--- src/rtl/io_spi_master_endpoint_if.sv ---
// IO handshake bundle between the command controller (master) and an
// IO-domain endpoint (slave). One REQ/ACK pair carries both command
// accepts and responses.
interface io_spi_master_endpoint_if #(
    parameter int PORTBYTEWIDTH = 4
);
    localparam int W = PORTBYTEWIDTH * 8;

    logic         IOREQ;
    logic         IOACK;
    logic         IOCommandEn;
    logic         IOResponseRequested;
    logic         IOCommandResponse;
    logic         IOMemResponseFlag;
    logic         IORegResponseFlag;
    logic [3:0]   DestRegIn;
    logic [W-1:0] DataIn;
    logic [3:0]   DestRegOut;
    logic [W-1:0] DataOut;

    modport master (
        output IOREQ, IOCommandEn, IOResponseRequested, DestRegIn, DataIn,
        input  IOACK, IOCommandResponse, IOMemResponseFlag, IORegResponseFlag,
               DestRegOut, DataOut
    );

    modport slave (
        input  IOREQ, IOCommandEn, IOResponseRequested, DestRegIn, DataIn,
        output IOACK, IOCommandResponse, IOMemResponseFlag, IORegResponseFlag,
               DestRegOut, DataOut
    );
endinterface

--- src/rtl/io_spi_master_endpoint.sv ---
// SPI master endpoint on the IO handshake. Each command shifts one byte
// out (mode 0, MSB first) while capturing one byte in, then returns the
// captured byte as a memory (store) or register (atomic load) response.
//
// state | meaning
// ------+--------------------------------------------------------------
// IDLE  | ready for a command; CS_n may still be low from a held transfer
// SETUP | CS_n asserted, MOSI = tx[7], one half-period before first edge
// SHIFT | eight SCLK periods, low half then high half per bit
// RESP  | response presented until the controller raises IOREQ
module io_spi_master_endpoint #(
    parameter int PORTBYTEWIDTH = 4,
    parameter int CLKDIV        = 4
) (
    input  logic                      clk,
    input  logic                      async_rst,
    io_spi_master_endpoint_if.slave   io,
    output logic                      SPI_SCLK,
    output logic                      SPI_MOSI,
    output logic                      SPI_CS_n,
    input  logic                      SPI_MISO
);
    localparam int W     = PORTBYTEWIDTH * 8;
    localparam int DIV_W = (CLKDIV > 1) ? $clog2(CLKDIV) : 1;
    localparam logic [DIV_W-1:0] DIV_LOAD = DIV_W'(CLKDIV - 1);

    typedef enum logic [1:0] {
        IDLE  = 2'd0,
        SETUP = 2'd1,
        SHIFT = 2'd2,
        RESP  = 2'd3
    } state_t;

    state_t           state_q, state_d;
    logic [DIV_W-1:0] div_q, div_d;
    logic [2:0]       bit_q, bit_d;
    logic             half_q, half_d;
    logic [7:0]       tx_q, tx_d;
    logic [7:0]       rx_q, rx_d;
    logic             hold_q, hold_d;
    logic             kind_q, kind_d;
    logic [3:0]       dest_q, dest_d;
    logic             sclk_q, sclk_d;
    logic             mosi_q, mosi_d;
    logic             cs_n_q, cs_n_d;
    logic [W-1:0]     data_out_q, data_out_d;
    logic [3:0]       dest_out_q, dest_out_d;

    logic ack, cmd_resp, mem_flag, reg_flag;

    // Bits above the hold flag carry nothing for this device.
    logic unused_data_in;
    assign unused_data_in = ^io.DataIn[W-1:9];

    // State and datapath registers; reset aborts any transfer outright.
    always_ff @(posedge clk or posedge async_rst) begin
        if (async_rst) begin
            state_q    <= IDLE;
            div_q      <= '0;
            bit_q      <= '0;
            half_q     <= 1'b0;
            tx_q       <= '0;
            rx_q       <= '0;
            hold_q     <= 1'b0;
            kind_q     <= 1'b0;
            dest_q     <= '0;
            sclk_q     <= 1'b0;
            mosi_q     <= 1'b0;
            cs_n_q     <= 1'b1;
            data_out_q <= '0;
            dest_out_q <= '0;
        end else begin
            state_q    <= state_d;
            div_q      <= div_d;
            bit_q      <= bit_d;
            half_q     <= half_d;
            tx_q       <= tx_d;
            rx_q       <= rx_d;
            hold_q     <= hold_d;
            kind_q     <= kind_d;
            dest_q     <= dest_d;
            sclk_q     <= sclk_d;
            mosi_q     <= mosi_d;
            cs_n_q     <= cs_n_d;
            data_out_q <= data_out_d;
            dest_out_q <= dest_out_d;
        end
    end

    // Next-state, SPI sequencing and handshake outputs.
    always_comb begin
        state_d    = state_q;
        div_d      = div_q;
        bit_d      = bit_q;
        half_d     = half_q;
        tx_d       = tx_q;
        rx_d       = rx_q;
        hold_d     = hold_q;
        kind_d     = kind_q;
        dest_d     = dest_q;
        sclk_d     = sclk_q;
        mosi_d     = mosi_q;
        cs_n_d     = cs_n_q;
        data_out_d = data_out_q;
        dest_out_d = dest_out_q;
        ack        = 1'b0;
        cmd_resp   = 1'b0;
        mem_flag   = 1'b0;
        reg_flag   = 1'b0;

        unique case (state_q)
            IDLE: begin
                ack      = 1'b1;
                cmd_resp = 1'b1;
                if (io.IOREQ && (io.IOCommandEn || io.IOResponseRequested)) begin
                    tx_d   = io.DataIn[7:0];
                    hold_d = io.DataIn[8];
                    dest_d = io.DestRegIn;
                    // Both command strobes at once is treated as an atomic load.
                    kind_d = io.IOResponseRequested;
                    mosi_d = io.DataIn[7];
                    rx_d   = '0;
                    div_d  = DIV_LOAD;
                    bit_d  = 3'd7;
                    half_d = 1'b0;
                    cs_n_d = 1'b0;
                    // With CS already held low the slave is selected; skip the setup gap.
                    state_d = cs_n_q ? SETUP : SHIFT;
                end
            end

            SETUP: begin
                if (div_q == '0) begin
                    div_d   = DIV_LOAD;
                    state_d = SHIFT;
                end else begin
                    div_d = div_q - 1'b1;
                end
            end

            SHIFT: begin
                if (div_q != '0) begin
                    div_d = div_q - 1'b1;
                end else begin
                    div_d = DIV_LOAD;
                    if (!half_q) begin
                        sclk_d = 1'b1;
                        rx_d   = {rx_q[6:0], SPI_MISO};
                        half_d = 1'b1;
                    end else begin
                        sclk_d = 1'b0;
                        half_d = 1'b0;
                        if (bit_q == 3'd0) begin
                            cs_n_d     = ~hold_q;
                            data_out_d = {{(W-8){1'b0}}, rx_q};
                            dest_out_d = dest_q;
                            state_d    = RESP;
                        end else begin
                            bit_d  = bit_q - 3'd1;
                            mosi_d = tx_q[bit_q - 3'd1];
                        end
                    end
                end
            end

            RESP: begin
                ack      = 1'b1;
                reg_flag = kind_q;
                mem_flag = ~kind_q;
                if (io.IOREQ) begin
                    state_d = IDLE;
                end
            end

            default: state_d = IDLE;
        endcase
    end

    assign io.IOACK             = ack & ~async_rst;
    assign io.IOCommandResponse = cmd_resp & ~async_rst;
    assign io.IOMemResponseFlag = mem_flag & ~async_rst;
    assign io.IORegResponseFlag = reg_flag & ~async_rst;
    assign io.DataOut           = data_out_q;
    assign io.DestRegOut        = dest_out_q;
    assign SPI_SCLK             = sclk_q;
    assign SPI_MOSI             = mosi_q;
    assign SPI_CS_n             = cs_n_q;
endmodule

--- src/flat_wrapper.sv ---
// flat-port wrapper written by rule: the top's interface ports become plain ports
module io_spi_master_endpoint_flat 
#(
    parameter int PORTBYTEWIDTH = 4,
    parameter int CLKDIV        = 4
)
  (clk, async_rst, SPI_SCLK, SPI_MOSI, SPI_CS_n, SPI_MISO, io_IOREQ, io_IOCommandEn, io_IOResponseRequested, io_DestRegIn, io_DataIn, io_IOACK, io_IOCommandResponse, io_IOMemResponseFlag, io_IORegResponseFlag, io_DestRegOut, io_DataOut);
  io_spi_master_endpoint_if #(.PORTBYTEWIDTH(PORTBYTEWIDTH)) io_i ();
  input  logic clk;
  input  logic async_rst;
  output logic SPI_SCLK;
  output logic SPI_MOSI;
  output logic SPI_CS_n;
  input  logic SPI_MISO;
  input wire logic [$bits(io_i.IOREQ)-1:0] io_IOREQ;
  input wire logic [$bits(io_i.IOCommandEn)-1:0] io_IOCommandEn;
  input wire logic [$bits(io_i.IOResponseRequested)-1:0] io_IOResponseRequested;
  input wire logic [$bits(io_i.DestRegIn)-1:0] io_DestRegIn;
  input wire logic [$bits(io_i.DataIn)-1:0] io_DataIn;
  output wire logic [$bits(io_i.IOACK)-1:0] io_IOACK;
  output wire logic [$bits(io_i.IOCommandResponse)-1:0] io_IOCommandResponse;
  output wire logic [$bits(io_i.IOMemResponseFlag)-1:0] io_IOMemResponseFlag;
  output wire logic [$bits(io_i.IORegResponseFlag)-1:0] io_IORegResponseFlag;
  output wire logic [$bits(io_i.DestRegOut)-1:0] io_DestRegOut;
  output wire logic [$bits(io_i.DataOut)-1:0] io_DataOut;
  assign io_i.IOREQ = io_IOREQ;
  assign io_i.IOCommandEn = io_IOCommandEn;
  assign io_i.IOResponseRequested = io_IOResponseRequested;
  assign io_i.DestRegIn = io_DestRegIn;
  assign io_i.DataIn = io_DataIn;
  assign io_IOACK = io_i.IOACK;
  assign io_IOCommandResponse = io_i.IOCommandResponse;
  assign io_IOMemResponseFlag = io_i.IOMemResponseFlag;
  assign io_IORegResponseFlag = io_i.IORegResponseFlag;
  assign io_DestRegOut = io_i.DestRegOut;
  assign io_DataOut = io_i.DataOut;
  io_spi_master_endpoint #(.PORTBYTEWIDTH(PORTBYTEWIDTH), .CLKDIV(CLKDIV)) u_core (.clk(clk), .async_rst(async_rst), .io(io_i), .SPI_SCLK(SPI_SCLK), .SPI_MOSI(SPI_MOSI), .SPI_CS_n(SPI_CS_n), .SPI_MISO(SPI_MISO));
endmodule
--- config.mk ---
export PLATFORM = ihp-sg13g2
export DESIGN_NAME = io_spi_master_endpoint_flat
export DESIGN_NICKNAME = d
export VERILOG_FILES = /design/src/rtl/io_spi_master_endpoint_if.sv /design/src/rtl/io_spi_master_endpoint.sv /design/src/flat_wrapper.sv
export SDC_FILE = /design/constraint.sdc
export NUM_CORES = 1
export LEC_CHECK = 0
export BUFFER_PORTS_ARGS = -buffer_cell sg13g2_buf_2
export CAP_MARGIN = 40
export CORE_AREA = 24 24 104 127
export CTS_CLUSTER_SIZE = 5
export DETAILED_ROUTE_END_ITERATION = 10
export DIE_AREA = 0 0 128 151
export HOLD_SLACK_MARGIN = 0.05
export PLACE_DENSITY_LB_ADDON = 0.3
export SLEW_MARGIN = 20
export SYNTH_ARGS = -nofsm -noshare
export SYNTH_HDL_FRONTEND = slang
export SYNTH_SLANG_ARGS = --single-unit
--- constraint.sdc ---
create_clock -name clk -period 1.2 [get_ports clk]
set_input_delay 0.06 -clock clk [delete_from_list [all_inputs] [get_ports clk]]
set_output_delay 0.06 -clock clk [all_outputs]
set_load 0.1 [all_outputs]
==> impl_results.md, run 1 <==
* Fill count at 406
* Sw Pwr at 1920 uW
* Place WS at 0.0929 ns
* Global Route Usage Sum at 5.09%
* Critical path arrival at 1.21 ns
* Final worst slack at 0.100 ns
* Antenna violations before repair at 0
* Number of diodes at 0
* DR vias/cell at 5.30
* Clock root buffer: buf_4
* Wl on Metal2 at ~3.7 mm
* RSZ-0062 raised after global routing: no
* Antenna Nets Post-Route at 0
* Status: finished clean
* GP Congestion at about 0.54
* # rows at 26
* Crit-path max FO at 5
* FF/Latch Area at 0.00220 sq mm
* Final Instance Count excl. Fillers at 278
* Die Y at 151 microns
* Synthesized cell area at 0.00390 sq mm
* Maximum VDD drop at 7.55 mV
* Worst-Margin Slew at 0.252 ns
* Netlist cell types at 28
* Initial DRC count at 76
* #FFs+latches synth at 45
* Fmax at about 900 MHz
* Max-fanout violation count at 0
* Final setup viols at 0
* GRT Residual Overflow at 0
* Cells after DPL at 250
* Post-Synthesis Cells at 200
* Hold WS at ~0.1 ns
* Final wirelength at 6.79 mm
* Critical Path RT at around 1.3 ns
* Synth-to-Final Area Change at 19.1%
* I/O pin cnt at 85
* Lkg Pwr at 0.230 uW
* Skew final at 0.00148 ns
* Fraction of layout cells with a size suffix above 1 at 21.6%
* DIE WIDTH at 128 microns
* Taps Inserted at 0
* Core Area at ~0.0078 sq mm
* Clock slew at reported path FFs at 0.04 ns
* CTS buffer count at 9
* Seq/Total Area, Yosys at between 50% and 60%
* Synth warn at 1
* Routed wire per std cell at 24.4 microns
* Maximum capacitance violations at 0
* Via count at 1474
* P per Cell Area at 1250 mW/mm^2
* H-tree Lvls at 3
* Nets@finish at roughly 320
* Int Pwr at between 3000 and 4000 uW
* Drt drc at 0
* Logic pwr share at 35.4%
* Vias in the first global route at 1626
* First-pass GRT wire length at 10.6 mm
* Die area at 0.0193 sq mm
* Tcrit/Tclk final at between 90% and 100%
* Worst skew pair latency at 0.22 ns
* Syn Area/Cell at between 15 and 20 sq um
* Fin crit period at 1.10 ns
* Starting density of the core at between 40% and 50%
* WL Metal4 at 58 microns
* Metal3 WL at 3.07 mm
* DP HPWL at 5.15 mm
* Hold Path Class: primary input to flip-flop
* CP startpoint kind: flip-flop
* Multi-input logic area at 0.00125 sq mm
* Crit. End Element: flip-flop
* Setup Crit Path Kind: flip-flop to flip-flop
* Final Max Slew Viols at 0
* Sw frac at 33.3%
* Clock Power Share at 10.4%
* First drt pass iteration count at 4
* CTS sink count at 45
* CTS tree: done
* Clock buffer depth at 2
* Flop pwr share at 54.2%
* Largest net degree at the start of global routing at 9
* Final hold violation count at 0
* # port buffers at 37
* Max transition margin at 90.0%
## layout make-up
type                       instances  area share (%)
inverter                          17            1.99
sequential                        45            47.5
timing repair buffer              75            16.6
clock buffer                       9            2.82
clock inverter                     3           0.352
multi-input combinational        105            27.0
tie                               24            3.75
## kinds of logic after synthesis
logic type,after synthesis,share of synthesized area (%)
AO/OA/AOI/OAI,38,9.91
XOR/XNOR,1,0.373
buffers and inverters,49,11.1
flip-flops,45,56.6
multiplexers,27,12.7
other,1,0.186
AND/OR/NAND/NOR,39,9.18
## metrics by stage
step	TNS (ns)	util, %	cell area [sq um]	power, uW
2_1_floorplan	-0.557	-	4060	4790
5_1_grt	0	59.2	4640	6060
4_1_cts	0	59.0	4620	5770
6_report	0	59.2	4640	5780
3_3_place_gp	0	54.0	4230	5120
3_5_place_dp	0	54.0	4230	5150
## power groups by stage
stage               clock, uW  sequential (uW)  combinational, uW
CTS                       612             3140               2020
global placement            0             3160               1970
finish                    601             3130               2040
floorplan                   0             3660               1130
global route              668             3190               2200
detailed placement          0             3170               1980
## Yosys cell counts (all sizes together)
cell,n,area share [%]
a21o,3,0.98
a21oi,9,2.1
a221oi,2,0.75
a22oi,11,3.1
and2,1,0.28
and4,1,0.37
buf,32,8.7
dfrbpq,45,57
inv,17,2.4
mux2,27,13
nand2,6,1.1
nand2b,4,0.93
nand3,3,0.70
nand3b,1,0.33
nor2,10,2.1
nor2b,4,1.0
nor3,7,1.8
o21ai,13,3.0
or2,2,0.47
tielo,1,0.19
xnor2,1,0.37
## layout by cell type (no fill, tap or decap), drive strengths merged, types with 3 or more instances in the layout
cell type / n
a21o: 3
nor3: 7
buf: 69
a22oi: 11
dfrbpq: 45
nand2b: 4
nor2: 10
nor2b: 4
o21ai: 13
dlygate4sd3: 15
nand2: 6
nand3: 3
tielo: 24
mux2: 27
inv: 20
a21oi: 9
## flip-flops by register name, indices dropped and copies added, names as in the netlist
name                  cells
u_core.tx_q               8
u_core.rx_q               8
u_core.io.DestRegOut      4
u_core.SPI_CS_n           1
u_core.SPI_MOSI           1
u_core.bit_q              3
u_core.half_q             1
u_core.dest_q             4
u_core.io.DataOut         8
u_core.div_q              2
u_core.state_q            2
u_core.hold_q             1
u_core.SPI_SCLK           1
u_core.kind_q             1
## metal layers
layer | track usage (%) | up-vias | part of all wire, %
Metal5 | 0 | - | 0
Metal4 | 0 | 0 | 0.85
Metal3 | 8.13 | 14 | 45
Metal2 | 12.8 | 636 | 54
Metal1 | - | 824 | -
## timing repair
action / in CTS / in global routing
setup endpoints to repair: 0 / 9
hold buffers: 15 / 0
gates resized for setup: 0 / 1
setup buffers: 0 / 1
hold endpoints to repair: 16 / 0
## worst paths after layout
check	start	to	slack, ns	cells past startpoint
min	io_IOREQ	u_core.state_q[1]	0.10	4
min in group asynchronous	async_rst	u_core.SPI_CS_n	0.18	2
max in group asynchronous	async_rst	u_core.rx_q[2]	0.67	4
max	u_core.state_q[1]	u_core.io.DestRegOut[2]	0.10	5
min reg2reg	u_core.SPI_MOSI	u_core.SPI_MOSI	0.31	2
max reg2reg	u_core.state_q[1]	u_core.io.DestRegOut[2]	0.10	5
## worst max-delay path, stage by stage (launching register included)
cell	delay [ns]
dfrbpq_1	0.20
nor2b_2	0.17
and2_2	0.16
nand3_1	0.13
buf_2	0.16
mux2_2	0.16
Note: power is estimated with default switching activity, not from simulation.
==> run 2: changes to the inputs <==
--- a/config.mk
+++ b/config.mk
@@ -5,6 +5,7 @@
 export SDC_FILE = /design/constraint.sdc
 export NUM_CORES = 1
 export LEC_CHECK = 0
+export ABC_CLOCK_PERIOD_IN_PS = 1200
 export BUFFER_PORTS_ARGS = -buffer_cell sg13g2_buf_2
 export CAP_MARGIN = 40
 export CORE_AREA = 24 24 104 127
==> constraint.sdc (replaced) <==
create_clock -name clk -period 1.2 [get_ports clk]
set_input_delay 0.24 -clock clk [delete_from_list [all_inputs] [get_ports clk]]
set_output_delay 0.24 -clock clk [all_outputs]
set_load 0.1 [all_outputs]
==> run 2 against run 1 <==
Maximum frequency decreased by 3.0%. Final cell count is 4.3% lower. Core utilization down 1.1 points. Critical endpoint is now io_IOACK. Die area unchanged. Critical path depth down 1. Hold slack improved by 0.075 ns. Design area decreased by 1.9%. Non-clock buffer count shrank 12. Wire length is 3.1% lower. Clock-buffer cell count unchanged.
==> impl_results.md, run 2 (synthesis gave the netlist of run 1 again) <==
* Core Area at 0.00783 sq mm
* Clock Power Share at 10.3%
* Synth-to-Final Area Change at 16.9%
* Starting density of the core at between 40% and 50%
* RSZ-0062 raised after global routing: yes
* Sw frac at 33.2%
* FF/Latch Area at 0.00221 sq mm
* Lkg Pwr at 0.231 uW
* Metal3 WL at 2.88 mm
* CTS sink count at between 40 and 50
* Reg2Reg Setup Slack at 0.08 ns
* Flop pwr share at about 54%
* DIE WIDTH at 128 microns
* Antenna violations before repair at 0
* Final setup viols at 0
* Sw Pwr at approximately 1900 uW
* Via count at 1452
* Hold path cells at 3
* Wl on Metal2 at 3.62 mm
* Hold_sp: io_IOResponseRequested
* Maximum VDD drop at 7.79 mV
* Clock slew at reported path FFs at 0.04 ns
* Multi-input logic area at 0.00128 sq mm
* Routed wire per std cell at ~25 microns
* Crit. End Element: primary output
* Max transition margin at 90.9%
* Vias in the first global route at 1535
* Worst skew pair latency at 0.23 ns
* First-pass GRT wire length at 10.1 mm
* DP HPWL at 5.18 mm
* First drt pass iteration count at 4
* CTS buffer count at 9
* GRT Residual Overflow at 0
* Die area at 0.0193 sq mm
* Final Max Slew Viols at 0
* Clock buffer depth at 2
* Final wirelength at 6.58 mm
* I/O pin cnt at 85
* H-tree Lvls at 3
* Final Util at 58.1%
* Dpl cell area at 0.00428 sq mm
* WL Metal4 at ~75 microns
* Cells after DPL at about 250
* FF-to-FF End: u_core.io.DestRegOut[2]
* Nets@finish at just over 300
* Initial DRC count at 88
* Global Route Usage Sum at 4.99%
* Critical Path RT at 0.96 ns
* Fmax at roughly 900 MHz
* FF-to-FF path depth at 6
* Most frequent cells in the layout: dfrbpq_1 (43), buf_2 (39), mux2_1 (25), tielo (24), inv_1 (19)
* CTS tree: done
* Final hold violation count at 0
* Fill count at 423
* Fin crit period at 1.13 ns
* Hold Path Class: primary input to flip-flop
* Total power at between 5000 and 6000 uW
* Maximum capacitance violations at 0
* R2R Path Start: u_core.state_q[1]
* # rows at 26
* Critical path arrival at 0.89 ns
* GP Congestion at 0.516
* Drt drc at 0
* Taps Inserted at 0
* Crit-path max FO at 5
* Int Pwr at between 3000 and 4000 uW
* Hold path endpoint: u_core.kind_q
* DR vias/cell at between 5 and 6
* Status: finished clean
* Number of diodes at 0
* Final instance area at 0.00455 sq mm
* Fraction of layout cells with a size suffix above 1 at 27.1%
* Final Instance Count excl. Fillers at 266
* Antenna Nets Post-Route at 0
* Worst-Margin Slew at 0.229 ns
* Clock root buffer: buf_4
* Logic pwr share at between 30% and 40%
* Setup Crit Path Kind: flip-flop to primary output
* Max-fanout violation count at 0
* # port buffers at 37
* Largest net degree at the start of global routing at 9
* CP startpoint kind: flip-flop
* Die Y at 151 microns
* Tcrit/Tclk final at 94.5%
* P per Cell Area at roughly 1300 mW/mm^2
* Commonest non-fill, non-tap cell in the layout: dfrbpq_1
* Skew final at 0.00444 ns
[run 2: repair_timing]
action | 4_1_cts | 5_1_grt
pin swaps | 0 | 2
gates cloned | 0 | 0
setup endpoints to repair | 4 | 4
hold buffers | 0 | 0
resized for setup | 11 | 9
setup buffers | 0 | 3
[run 2: layer usage]
metal	share of wire, %	vias up	GRT usage, %
Metal1	-	803	-
Metal2	55	635	13.0
Metal3	44	14	7.58
Metal4	1.1	0	0
Metal5	0	-	0
[run 2: critical path, stage by stage (launching register included)]
cell and delay (ns):
dfrbpq_2 0.21, or2_1 0.13, buf_1 0.11, a21oi_2 0.09, buf_8 0.12
[run 2: layout make-up]
cell class	instances	area share, %
clock buffers	9	2.87
inverters	17	2.07
clock inverters	3	0.359
tie cells	24	3.83
flip-flops and latches	45	48.5
multi-input cells	105	28.1
repair buffers	63	14.3
[run 2: how the worst max path moves through the flow]
| stage | depth (start not counted) | from | endpoint |
|---|---|---|---|
| final | 4 | u_core.state_q[0] | io_IOACK |
| after global routing | 6 | u_core.state_q[1] | u_core.io.DataOut[2] |
| after CTS | 4 | u_core.state_q[1] | io_IOMemResponseFlag |
| after detailed placement | 7 | io_IOResponseRequested | u_core.rx_q[6] |
| after global placement | 7 | io_IOResponseRequested | u_core.rx_q[2] |
| after floorplan | 3 | u_core.state_q[1] | io_IOMemResponseFlag |
[run 2: through the flow]
step	hold WS, ns	setup slack, ns	setup TNS, ns
after detailed placement	0.305	0.0703	0
after floorplan	0.279	-0.0776	-0.155
final	0.176	0.0664	0
after global routing	0.155	-0.0148	-0.0557
after CTS	0.156	0.0181	0
after global placement	0.287	0.0764	0
[run 2: power groups by stage]
stage,clock network [uW],logic (uW),registers [uW]
floorplan,0,1140,3660
finish,596,2070,3140
global placement,0,1980,3160
global route,674,2230,3210
detailed placement,0,2010,3170
CTS,617,2040,3150
==> run 3: changes to the inputs <==
--- a/config.mk
+++ b/config.mk
@@ -5,16 +5,17 @@
 export SDC_FILE = /design/constraint.sdc
 export NUM_CORES = 1
 export LEC_CHECK = 0
+export ABC_AREA = 1
 export ABC_CLOCK_PERIOD_IN_PS = 1200
 export BUFFER_PORTS_ARGS = -buffer_cell sg13g2_buf_2
 export CAP_MARGIN = 40
-export CORE_AREA = 24 24 104 127
+export CORE_AREA = 24 24 105 128
 export CTS_CLUSTER_SIZE = 5
 export DETAILED_ROUTE_END_ITERATION = 10
-export DIE_AREA = 0 0 128 151
+export DIE_AREA = 0 0 129 152
 export HOLD_SLACK_MARGIN = 0.05
 export PLACE_DENSITY_LB_ADDON = 0.3
-export SLEW_MARGIN = 20
+export SLEW_MARGIN = 5
 export SYNTH_ARGS = -nofsm -noshare
 export SYNTH_HDL_FRONTEND = slang
 export SYNTH_SLANG_ARGS = --single-unit
==> run 3 against run 2 <==
Non-clock buffer count is 1 lower. Via count up 11%. First-iteration DRC count down 33%. Global-route usage shrank 0.12 points. Die area is 1.4% higher. Maximum frequency decreased by 1.6%. Combinational power increased by 22%. Design area increased by 3.4%. Power grew 8.5%. Largest power group unchanged.
==> impl_results.md, run 3 <==
* FF/Latch Area at 0.00221 sq mm
* Most common cell in the netlist: dfrbpq_1
* Max-fanout violation count at 0
* CTS buffer count at 9
* Max transition margin at 90.9%
* Metal3 capacity usage during global routing at 8.64%
* Multi-input logic area at between 0.001 and 0.0015 sq mm
* Simple-Gate Fraction of Synth Area at between 15 and 20%
* Final hold violation count at 0
* Crit-path max FO at 5
* Worst-Margin Slew at 0.228 ns
* Largest family of logic cells by synthesized area: simple AND/OR/NAND/NOR gates
* Final instance area at 0.00471 sq mm
* Fraction of layout cells with a size suffix above 1 at 26.5%
* Worst path top cell family by delay: buffers and inverters
* Final Instance Count excl. Fillers at 310
* Post-synthesis compound-gate area fraction at a little under an eighth
* CTS sink count at 45
* P per Cell Area at 1340 mW/mm^2
* List of most frequent post-synthesis cells: dfrbpq_1 (45), inv_1 (32), nand2_1 (30)
* Routed wire per std cell at 21.6 microns
* Nets@finish at around 350
* Starting density of the core at 49.5%
* Tcrit/Tclk final at 96.0%
* Commonest non-fill, non-tap cell in the layout: dfrbpq_1
* Maximum VDD drop at 8.84 mV
* GP Congestion at 0.530
* Fin crit period at 1.15 ns
* Vias in the first global route at between 1500 and 2000
* Synth area leaders: dfrbpq_1 (56%), nand2_1 (5.6%), o21ai_1 (4.9%), buf_1 (4.8%), nor2_1 (4.8%)
* Drt drc at 0
* #FFs+latches synth at 45
* CP Cell Sequence: buf_8, nand2_2, inv_2, and3_2, buf_16
* Synth-to-Final Area Change at 20.1%
* XOR/XNOR share of the synthesized area at under 10%
* CP max-delay cell: dfrbpq_2
* Metal2 Resource Use GR at 11.0%
* I/O pin cnt at 85
* Fmax at a little under 900 MHz
* CTS tree: done
* Most common flop cell mapped by yosys: dfrbpq_1
* Netlist cell types at 26
* Initial DRC count at 59
* H-tree Lvls at 3
* Top cell type by total area after synthesis: dfrbpq_1
* Crit. End Element: primary output
* Synthesized cell area at 0.00392 sq mm
* DR vias/cell at 5.18
* Antenna violations before repair at 0
* Global Route Usage Sum at 4.87%
* Clock buffer depth at 2
* # port buffers at 37
* Maximum capacitance violations at 0
* Via count at 1605
* Top cell type's share of synthesized area at 56.2%
* CP startpoint kind: flip-flop
* Post-synthesis mux area share at 3.79%
* First drt pass iteration count at 4
* Most frequent cells in the layout: dfrbpq_1 (43), buf_2 (36), inv_1 (33), nand2_1 (29), nor2_1 (25)
* Worst skew pair latency at 0.23 ns
* Largest net degree at the start of global routing at 9
* Clock root buffer: buf_4
* Die area at 0.0196 sq mm
* Dpl cell area at 0.00446 sq mm
* Final wirelength at 6.68 mm
* Fill count at 447
* Setup Crit Path Kind: flip-flop to primary output
* DIE WIDTH at 129 microns
* Slowest Stage Delay on Critical Path at 0.23 ns
* Critical Path RT at 0.96 ns
* Seq/Total Area, Yosys at 56.2%
* Crit path buf inv count at 3
* RSZ-0062 raised after global routing: yes
* Final setup viols at 0
* CTS Hold Bufs at 0
* Syn Area/Cell at 16.2 sq um
* Core Area at slightly below 0.008 sq mm
* Lkg Pwr at 0.226 uW
* Critical path arrival at 0.91 ns
* Clock slew at reported path FFs at 0.05 ns
* Hold WS at 0.185 ns
* Grt peak-use layer: Metal2
* Cells after DPL at 295
* GRT Residual Overflow at 0
* DP HPWL at about 5.3 mm
* Post-Synthesis Cells at 242
* Skew final at 0.00466 ns
* Taps Inserted at 0
* Number of diodes at 0
* Antenna Nets Post-Route at 0
* Status: finished clean
* Synth warn at 1
* Die Y at 152 microns
* Hold Path Class: primary input to flip-flop
* Final Max Slew Viols at 0
* # rows at 26
* First-pass GRT wire length at 10.4 mm
* GR Metal4 Demand/Resource at 0%
==> run 3: cell count changes in the layout (fill, tap and decap cells not counted), moves of 4 or more <==
| cell | change |
|---|---|
| a22oi_1 | -10 |
| inv_1 | +14 |
| o21ai_1 | +8 |
| nand2b_1 | -4 |
| nor2_1 | +19 |
| nand2_1 | +24 |
| mux2_1 | -19 |
| a21oi_1 | +5 |
| a21oi_2 | +8 |
==> run 3: cell families (layout without fill, tap and decap cells) <==
family	after synthesis	count (layout)
AO/OA/AOI/OAI	45	45
other	1	24
flip-flops	45	45
AND/OR/NAND/NOR	78	78
XOR/XNOR	3	3
buffers and inverters	62	107
multiplexers	8	8
==> run 3: per-layer routing <==
metal / share of wire (%) / wire length (microns) / vias to the layer above
Metal5: 0 / 0 / -
Metal4: 0.99 / 66 / 0
Metal3: 47 / 3130 / 14
Metal2: 52 / 3480 / 693
Metal1: - / - / 898
==> run 3: path summary, 6_finish.rpt <==
kind                                   start                    to  slack (ns)  depth (start not counted)
setup / recovery           u_core.state_q[0]  io_IORegResponseFlag        0.05                          5
setup reg to reg           u_core.state_q[1]        u_core.rx_q[3]        0.13                          8
min in group asynchronous          async_rst         u_core.kind_q        0.30                          2
max in group asynchronous          async_rst  u_core.io.DataOut[4]        0.46                          4
hold / removal                      SPI_MISO        u_core.rx_q[0]        0.18                          3
hold reg to reg               u_core.rx_q[0]        u_core.rx_q[0]        0.29                          2
==> run 3: layout make-up <==
class | instances | area share (%)
Sequential cell | 45 | 46.9
Multi-Input combinational cell | 134 | 27.6
Timing Repair Buffer | 62 | 14.6
Inverter | 33 | 4.01
Tie cell | 24 | 3.70
Clock buffer | 9 | 2.77
Clock inverter | 3 | 0.347
==> run 3: worst min-delay path, cell delays in order <==
cell and delay, ns:
buf_2 0.06, inv_1 0.03, o21ai_1 0.05
==> run 3: through the flow <==
| step | utilization, % | power [uW] | TNS, ns | setup slack [ns] |
|---|---|---|---|---|
| final | 59.4 | 6300 | 0 | 0.0481 |
| after floorplan | - | 5120 | -0.112 | -0.112 |
| after global placement | 56.3 | 5590 | 0 | 0.101 |
| after global routing | 59.4 | 6660 | -0.0390 | -0.0390 |
| after detailed placement | 56.3 | 5630 | 0 | 0.0850 |
| after CTS | 58.4 | 6280 | 0 | 0.0147 |
==> run 3: power by group <==
group	total, uW	switching, uW	internal [uW]
clock	599	316	283
sequential	3170	218	2950
combinational	2530	1790	737
total	6300	2330	3970
==> run 3: timing repair <==
item	4_1_cts	5_1_grt
resized for setup	7	4
pin swaps	0	1
setup endpoints to repair	3	14
setup buffers	0	4
